--- src/rtl/ssp_uart_host.sv ---
// ssp_uart_host: SSP frame master for the SSP_UART slave port.
// One register-access command per valid/ready handshake becomes one 16-bit
// SSP frame (3 address bits, 1 command bit, 12 data bits). The slave's read
// data is captured on the last frame cycle and returned on a response strobe.
//
// state   | meaning
// S_IDLE  | waiting for a command, cmd_ready high
// S_FRAME | SSEL high, SCK running, 16 SCK periods
// S_GAP   | pGap idle cycles after a frame, rsp_valid in the first one
module ssp_uart_host #(
  parameter int pSCK_Div = 2,
  parameter int pGap     = 2
) (
  input  logic        Clk,
  input  logic        Rst,
  input  logic        cmd_valid,
  output logic        cmd_ready,
  input  logic [2:0]  cmd_ra,
  input  logic        cmd_wnr,
  input  logic [11:0] cmd_di,
  output logic        rsp_valid,
  output logic [11:0] rsp_do,
  output logic        busy,
  output logic        SSP_SSEL,
  output logic        SSP_SCK,
  output logic [2:0]  SSP_RA,
  output logic        SSP_WnR,
  output logic        SSP_En,
  output logic        SSP_EOC,
  output logic [11:0] SSP_DI,
  input  logic [11:0] SSP_DO
);

  if (pSCK_Div < 1) begin : g_div_chk
    $error("ssp_uart_host: pSCK_Div must be >= 1");
  end
  if (pGap < 1) begin : g_gap_chk
    $error("ssp_uart_host: pGap must be >= 1");
  end

  // A divider of 1 needs no half-period count; keep a 1-bit counter pinned at 0.
  localparam int HW = (pSCK_Div > 1) ? $clog2(pSCK_Div) : 1;
  localparam int GW = (pGap > 1) ? $clog2(pGap) : 1;
  localparam logic [HW-1:0] H_MAX = HW'(pSCK_Div - 1);
  localparam logic [HW-1:0] H_ONE = HW'(1);
  localparam logic [GW-1:0] G_MAX = GW'(pGap - 1);
  localparam logic [GW-1:0] G_ONE = GW'(1);

  typedef enum logic [1:0] {
    S_IDLE  = 2'd0,
    S_FRAME = 2'd1,
    S_GAP   = 2'd2
  } state_t;

  state_t        state_q, state_d;
  logic [HW-1:0] hcnt_q, hcnt_d;
  logic [3:0]    bitcnt_q, bitcnt_d;
  logic [GW-1:0] gap_q, gap_d;
  logic          cmd_ready_q, cmd_ready_d;
  logic          busy_q, busy_d;
  logic          rsp_valid_q, rsp_valid_d;
  logic [11:0]   rsp_do_q, rsp_do_d;
  logic          ssel_q, ssel_d;
  logic          sck_q, sck_d;
  logic [2:0]    ra_q, ra_d;
  logic          wnr_q, wnr_d;
  logic          en_q, en_d;
  logic          eoc_q, eoc_d;
  logic [11:0]   di_q, di_d;

  // Next-state and next-output logic; every output is computed one cycle ahead.
  always_comb begin
    state_d     = state_q;
    hcnt_d      = hcnt_q;
    bitcnt_d    = bitcnt_q;
    gap_d       = gap_q;
    rsp_valid_d = 1'b0;
    rsp_do_d    = rsp_do_q;
    ssel_d      = ssel_q;
    sck_d       = sck_q;
    ra_d        = ra_q;
    wnr_d       = wnr_q;
    en_d        = en_q;
    eoc_d       = eoc_q;
    di_d        = di_q;

    case (state_q)
      S_IDLE: begin
        if (cmd_valid && cmd_ready_q) begin
          state_d  = S_FRAME;
          ra_d     = cmd_ra;
          wnr_d    = cmd_wnr;
          di_d     = cmd_wnr ? cmd_di : 12'd0;
          ssel_d   = 1'b1;
          sck_d    = 1'b0;
          en_d     = 1'b0;
          eoc_d    = 1'b0;
          bitcnt_d = 4'd15;
          hcnt_d   = '0;
        end
      end
      S_FRAME: begin
        if (hcnt_q == H_MAX) begin
          hcnt_d = '0;
          sck_d  = ~sck_q;
          if (sck_q) begin
            // Falling edge: either move to the next bit or close the frame.
            if (bitcnt_q == 4'd0) begin
              state_d     = S_GAP;
              ssel_d      = 1'b0;
              sck_d       = 1'b0;
              en_d        = 1'b0;
              eoc_d       = 1'b0;
              rsp_valid_d = 1'b1;
              rsp_do_d    = wnr_q ? 12'd0 : SSP_DO;
              gap_d       = G_MAX;
            end else begin
              bitcnt_d = bitcnt_q - 4'd1;
              en_d     = (bitcnt_q <= 4'd12);
              eoc_d    = (bitcnt_q == 4'd1);
            end
          end
        end else begin
          hcnt_d = hcnt_q + H_ONE;
        end
      end
      S_GAP: begin
        if (gap_q == '0) begin
          state_d = S_IDLE;
        end else begin
          gap_d = gap_q - G_ONE;
        end
      end
      default: begin
        state_d = S_IDLE;
      end
    endcase

    cmd_ready_d = (state_d == S_IDLE);
    busy_d      = (state_d != S_IDLE);
  end

  // State and output registers; reset clears everything including cmd_ready.
  always_ff @(posedge Clk) begin
    if (!Rst) begin
      state_q     <= S_IDLE;
      hcnt_q      <= '0;
      bitcnt_q    <= 4'd0;
      gap_q       <= '0;
      cmd_ready_q <= 1'b0;
      busy_q      <= 1'b0;
      rsp_valid_q <= 1'b0;
      rsp_do_q    <= 12'd0;
      ssel_q      <= 1'b0;
      sck_q       <= 1'b0;
      ra_q        <= 3'd0;
      wnr_q       <= 1'b0;
      en_q        <= 1'b0;
      eoc_q       <= 1'b0;
      di_q        <= 12'd0;
    end else begin
      state_q     <= state_d;
      hcnt_q      <= hcnt_d;
      bitcnt_q    <= bitcnt_d;
      gap_q       <= gap_d;
      cmd_ready_q <= cmd_ready_d;
      busy_q      <= busy_d;
      rsp_valid_q <= rsp_valid_d;
      rsp_do_q    <= rsp_do_d;
      ssel_q      <= ssel_d;
      sck_q       <= sck_d;
      ra_q        <= ra_d;
      wnr_q       <= wnr_d;
      en_q        <= en_d;
      eoc_q       <= eoc_d;
      di_q        <= di_d;
    end
  end

  assign cmd_ready = cmd_ready_q;
  assign busy      = busy_q;
  assign rsp_valid = rsp_valid_q;
  assign rsp_do    = rsp_do_q;
  assign SSP_SSEL  = ssel_q;
  assign SSP_SCK   = sck_q;
  assign SSP_RA    = ra_q;
  assign SSP_WnR   = wnr_q;
  assign SSP_En    = en_q;
  assign SSP_EOC   = eoc_q;
  assign SSP_DI    = di_q;

endmodule

--- config.mk ---
export PLATFORM = asap7
export DESIGN_NAME = ssp_uart_host
export DESIGN_NICKNAME = d
export VERILOG_FILES = /design/src/rtl/ssp_uart_host.sv
export SDC_FILE = /design/constraint.sdc
export NUM_CORES = 1
export LEC_CHECK = 0
export BUFFER_PORTS_ARGS = -buffer_cell BUFx4_ASAP7_75t_R
export CAP_MARGIN = 20
export CELL_PAD_IN_SITES_DETAIL_PLACEMENT = 0
export CELL_PAD_IN_SITES_GLOBAL_PLACEMENT = 1
export CORE_ASPECT_RATIO = 2
export CORE_MARGIN = 1.5
export CORE_UTILIZATION = 40
export CORNER = BC
export CTS_CLUSTER_DIAMETER = 8
export DETAILED_ROUTE_END_ITERATION = 16
export HOLD_SLACK_MARGIN = 15.0
export PLACE_DENSITY = 0.88
export SLEW_MARGIN = 10
export SYNTH_ARGS = -nofsm -noshare
export SYNTH_HDL_FRONTEND = slang
export SYNTH_SLANG_ARGS = --single-unit
--- constraint.sdc ---
# times in ps, capacitances in fF
create_clock -name Clk -period 360 [get_ports Clk]
set_input_delay 72 -clock Clk [delete_from_list [all_inputs] [get_ports Clk]]
set_output_delay 72 -clock Clk [all_outputs]
set_load 2 [all_outputs]
# Word-level counts from Yosys, hierarchy flattened
# Index checks and enable logic that the tools add are counted.
classes:
  bitwise_logic: 1
  eq_ne: 8
  mux: 39
  addsub: 3
  order_cmp: 1
  reduce_logical: 16
op_table:
  columns: ["op", "n"]
  rows:
  - ["$mux W12", 2]
  - ["$mux W1", 20]
  - ["$mux W4", 4]
  - ["$reduce_and A4 Y1", 4]
  - ["$pmux W1 S2", 6]
  - ["$mux W2", 5]
  - ["$ne A2 B2 Y1 const B", 5]
  - ["$reduce_and A5 Y1", 2]
  - ["$pmux W4 S2", 1]
  - ["$pmux W2 S3", 1]
  - ["$reduce_bool A2 Y1", 3]
  - ["$eq A4 B1 Y1 const B", 1]
  - ["$le A4 B4 Y1 const B", 1]
  - ["$logic_not A2 Y1", 2]
  - ["$logic_not A4 Y1", 1]
  - ["$reduce_and A2 Y1", 2]
  - ["$sub A4 B1 Y4 const B", 1]
  - ["$reduce_and A3 Y1", 1]
  - ["$eq A2 B1 Y1 const B", 1]
  - ["$eq A2 B2 Y1 const B", 1]
  - ["$add A1 B1 Y1 const B", 1]
  - ["$logic_and A1 B1 Y1", 1]
  - ["$not A1 Y1", 1]
  - ["$sub A1 B1 Y1 const B", 1]
word_totals:
  ff_bits: 43
  elab_cells: 83
  inputBits: 31
  out_inout_bits: 35

# Longest topological paths before layout
depth:
  word_depth: 6
  depth_mapped: 7
  depth_no_buf: 5

# Worst setup path before layout
# Ideal clock, no wire load.
synth_timing:
  path_type: "input -> register"
  startpoint: "in cmd_valid"
  endpoint: "reg di_q[10] (netlist: SSP_DI[10])"
  cell_stages: 5
  n_path_buf: 1
  required_time_ps: 344.9
  slack_ps: 168.8
  setup_time_ps: 15.1
  arrival_ps: 176.1
  cell_sequence: "AND3x1 AND2x2 BUFx2 AND3x1 OA21x2"
synth_between:
  elab_chain_cells: 2
synth_lines:
  columns: ["item", "line", "source"]
  rows:
  - ["start, declared", "16", "input logic cmd_valid,"]
  - ["$logic_and A1 B1 Y1", "89", "if (cmd_valid && cmd_ready_q) begin"]
  - ["$reduce_and A2 Y1 (no source line)", null, null]
  - ["end signal, assigned", "176", "di_q <= di_d;"]
  - ["end, declared", "69", "logic [11:0] di_q, di_d;"]
# No other way between the ends.
# A chain may end at the register's enable or synchronous reset.

# Final worst setup path
layout_timing:
  startpoint: "reg state_q[1]"
  endpoint: "reg gap_q"
layout_between:
  elab_chain_cells: 3
layout_lines:
  columns: ["item", "line", "source"]
  rows:
  - ["start, declared", "55", "state_t state_q, state_d;"]
  - ["start signal, assigned", "162", "state_q <= state_d;"]
  - ["$eq A2 B1 Y1 or $eq A2 B2 Y1 (tied branches)", "87", "case (state_q)"]
  - ["$ne A2 B2 Y1 (no source line) or $reduce_bool A2 Y1 (tied branches)", null, null]
  - ["$reduce_and A4 Y1 (no source line)", null, null]
  - ["end signal, assigned", "165", "gap_q <= gap_d;"]
  - ["end, declared", "58", "logic [GW-1:0] gap_q, gap_d;"]
# Several ways; a longest one is shown, not always the timed one.

==> flow_summary.json <==
{
  "crit_chain": "AND2x4, AND4x1, BUFx3, OA21x2",
  "reg2reg_to": "gap_q",
  "num_rows": 43,
  "grtUsageTotal_pct": 5.66,
  "relSlewSlack_pct": 50.2,
  "num_vias": 2025,
  "post-route-min-period_ps": 234,
  "h-tree-depth": 2,
  "post-route-drc-count": 0,
  "dp_hpwl_um": 442,
  "crit_path_top_delay_cell": "AND4x1",
  "die_w_um": 8.98,
  "finalSetupViolCount": 0,
  "cts_buffers": 5,
  "path_class": "flip-flop to flip-flop",
  "drtPass1Iterations": 4,
  "maxCapViolCount": 0,
  "wirelength_m2_um": 204,
  "core_um2": 69.0,
  "yosys.area.top_type": "DFFHQNx1",
  "drive_gt1_share_pct": 44.8,
  "post-cts-setup-buffers": 0,
  "dp.cells": 368,
  "critical-path-max-stage-delay_ps": 85,
  "cts_resized": 0,
  "critPathLaunchType": "flip-flop",
  "yosysUniqueCellTypes": 22,
  "routed_via_density": 5.39,
  "place_congestion": 0.518,
  "setup_tns_ps": 0,
  "leakage_nw": 24.2,
  "synth_top_flop_cell": "DFFHQNx1",
  "critPathRequiredTime_ps": 397,
  "skew_ps": 2.90,
  "critical_path_arrival_ps": 271,
  "outcome": "finished clean",
  "ioPinCount": 66,
  "hp-class": "flip-flop to flip-flop",
  "syn_area_um2": 28.6,
  "port_buffers": 65,
  "hold_viol": 0,
  "grt_max_degree": 44,
  "critPathBufInv": 1,
  "reg2reg_depth": 4,
  "grt_overflow": 0,
  "cts-root-buf": "BUFx4",
  "syn_nets": 261,
  "drt_wl_total_um": 580,
  "r2r_setup_slack_ps": 126,
  "grt_pass1_wl_um": 967,
  "vdd.ir_drop.worst_uv": 3500,
  "path_clk_slew_ps": 19,
  "worstSkewPairLatency_ps": 43,
  "report.final.slew_viol_count": 0,
  "avgSynthCellArea_um2": 0.124,
  "fin_nets": 320,
  "crit-reg2reg-launch": "state_q[1]",
  "fin_cells": 376,
  "min_from": "SSP_RA[2]",
  "m4_length_um": 69,
  "synthCells": 230,
  "p_per_area_mw_per_mm2": 10000,
  "drt_iter0_markers": 66,
  "floorplan.initialDensity_pct": 41.4,
  "cts_tree": "done",
  "cp_max_fo": 25,
  "holdPathEnd": "SSP_RA[2]",
  "synth_commonest_cells": "43 x DFFHQNx1, 38 x INVx1, 35 x OA21x2",
  "async_flop_share_pct": 0,
  "n_antenna_cell": 0,
  "ctsLongestPathBuffers": 2,
  "rsz0062_at_grt": "false",
  "cts.sink_count": 43,
  "synthTopCellsByArea": "DFFHQNx1 44%, OA21x2 13%, AND3x1 8.6%",
  "ant_nets": 0,
  "end_kind": "flip-flop",
  "worstMarginPinSlew_ps": 159,
  "holdPathStages": 2,
  "hold_buffers": 0,
  "yosysSeqAreaShare_pct": 43.9,
  "yosys_warnings": 1,
  "syn_to_final_growth_pct": 30.3,
  "yosysMostFrequentCell": "DFFHQNx1",
  "crit_family": "simple AND/OR/NAND/NOR gates",
  "wl_per_cell_um": 1.54,
  "yosys.area.top_type_share_pct": 43.9,
  "ys_ff_latch": 43,
  "max_freq_ghz": 4.27,
  "route.m3.wl_um": 281,
  "grt_pass1_vias": 2032,
  "finalCritPeriodShare_pct": 65.1,
  "fp.dieH_um": 15.0,
  "die_area_um2": 134
}
-- cell usage in the layout (no fill, tap or decap) --
master and instances:
OR4x1 2, OA211x2 7, AND2x4 1, NAND2x1 5, AO21x1 5, NOR2x1 27
OA21x2 35, AND3x1 28, OR3x1 5, BUFx4f 1, INVx1 38, DFFHQNx1 43
AND5x1 1, INVx3 1, AND2x2 10, BUFx12 1, BUFx4 70, OAI21x1 1
AOI21x1 3, AND3x4 1, AND4x1 2, INVx2 2, BUFx3 1
-- cell type report --
class | instances | area (um2)
clock buffers | 7 | 0.860
clock inverters | 1 | 0.0729
fillers | 368 | 31.8
inverters | 40 | 1.78
multi-input cells | 133 | 12.7
flip-flops and latches | 43 | 12.5
well taps | 86 | 2.51
repair buffers | 66 | 6.72
-- where the power goes --
| group | total, mW | switching (mW) | internal [mW] |
|---|---|---|---|
| clock network | 0.120 | 0.0601 | 0.0602 |
| registers | 0.196 | 0.00723 | 0.188 |
| logic | 0.0578 | 0.0255 | 0.0322 |
| total | 0.374 | 0.0929 | 0.281 |
-- kinds of logic (layout without fill, tap and decap cells) --
kind of cell / count (synthesis) / in the layout / share of synthesized area [%]
buffers and inverters: 54 / 114 / 11.5
DFF: 43 / 43 / 43.9
and+or+nand+nor: 82 / 82 / 26.0
AOI/OAI and AO/OA: 51 / 51 / 18.5
-- sequential cells by signal, indices dropped and copies added, names as in the netlist, 2 cells and up --
register,cells
bitcnt_q,4
state_q,2
rsp_do,12
SSP_RA,3
SSP_DI,12
-- worst register-to-register path: stages (launching register included) --
cell and delay, ps:
DFFHQNx1 65, AND2x4 27, AND4x1 86, BUFx3 35
OA21x2 17
-- worst max-delay path by stage --
stage | cells past startpoint | endpoint | startpoint | slack, ps
after floorplan | 5 | SSP_DI[10] | cmd_valid | 169
after CTS | 4 | gap_q | state_q[1] | 127
final | 4 | gap_q | state_q[1] | 126
after global placement | 4 | state_q[1] | state_q[1] | 126
after detailed placement | 4 | gap_q | state_q[1] | 123
after global routing | 4 | gap_q | state_q[1] | 118
-- stage by stage --
step / hold slack, ps / cell area (um2) / total power [mW] / setup slack [ps] / utilization, %
after floorplan: 51.0 / 28.6 / 0.240 / 169 / -
after global placement: 51.4 / 36.3 / 0.260 / 126 / 52.6
after detailed placement: 51.5 / 36.3 / 0.261 / 123 / 52.6
after CTS: 52.0 / 37.2 / 0.377 / 127 / 54.0
after global routing: 52.4 / 37.2 / 0.385 / 118 / 54.0
final: 51.8 / 37.2 / 0.374 / 126 / 54.0
-- routing by layer --
metal  part of all wire, %  GRT usage, %
M2                      35          10.8
M3                      48          11.0
M4                      12          3.60
M5                     4.3          2.41
M6                       0             0
M7                       0             0
Power figures use the tool's default switching activity.
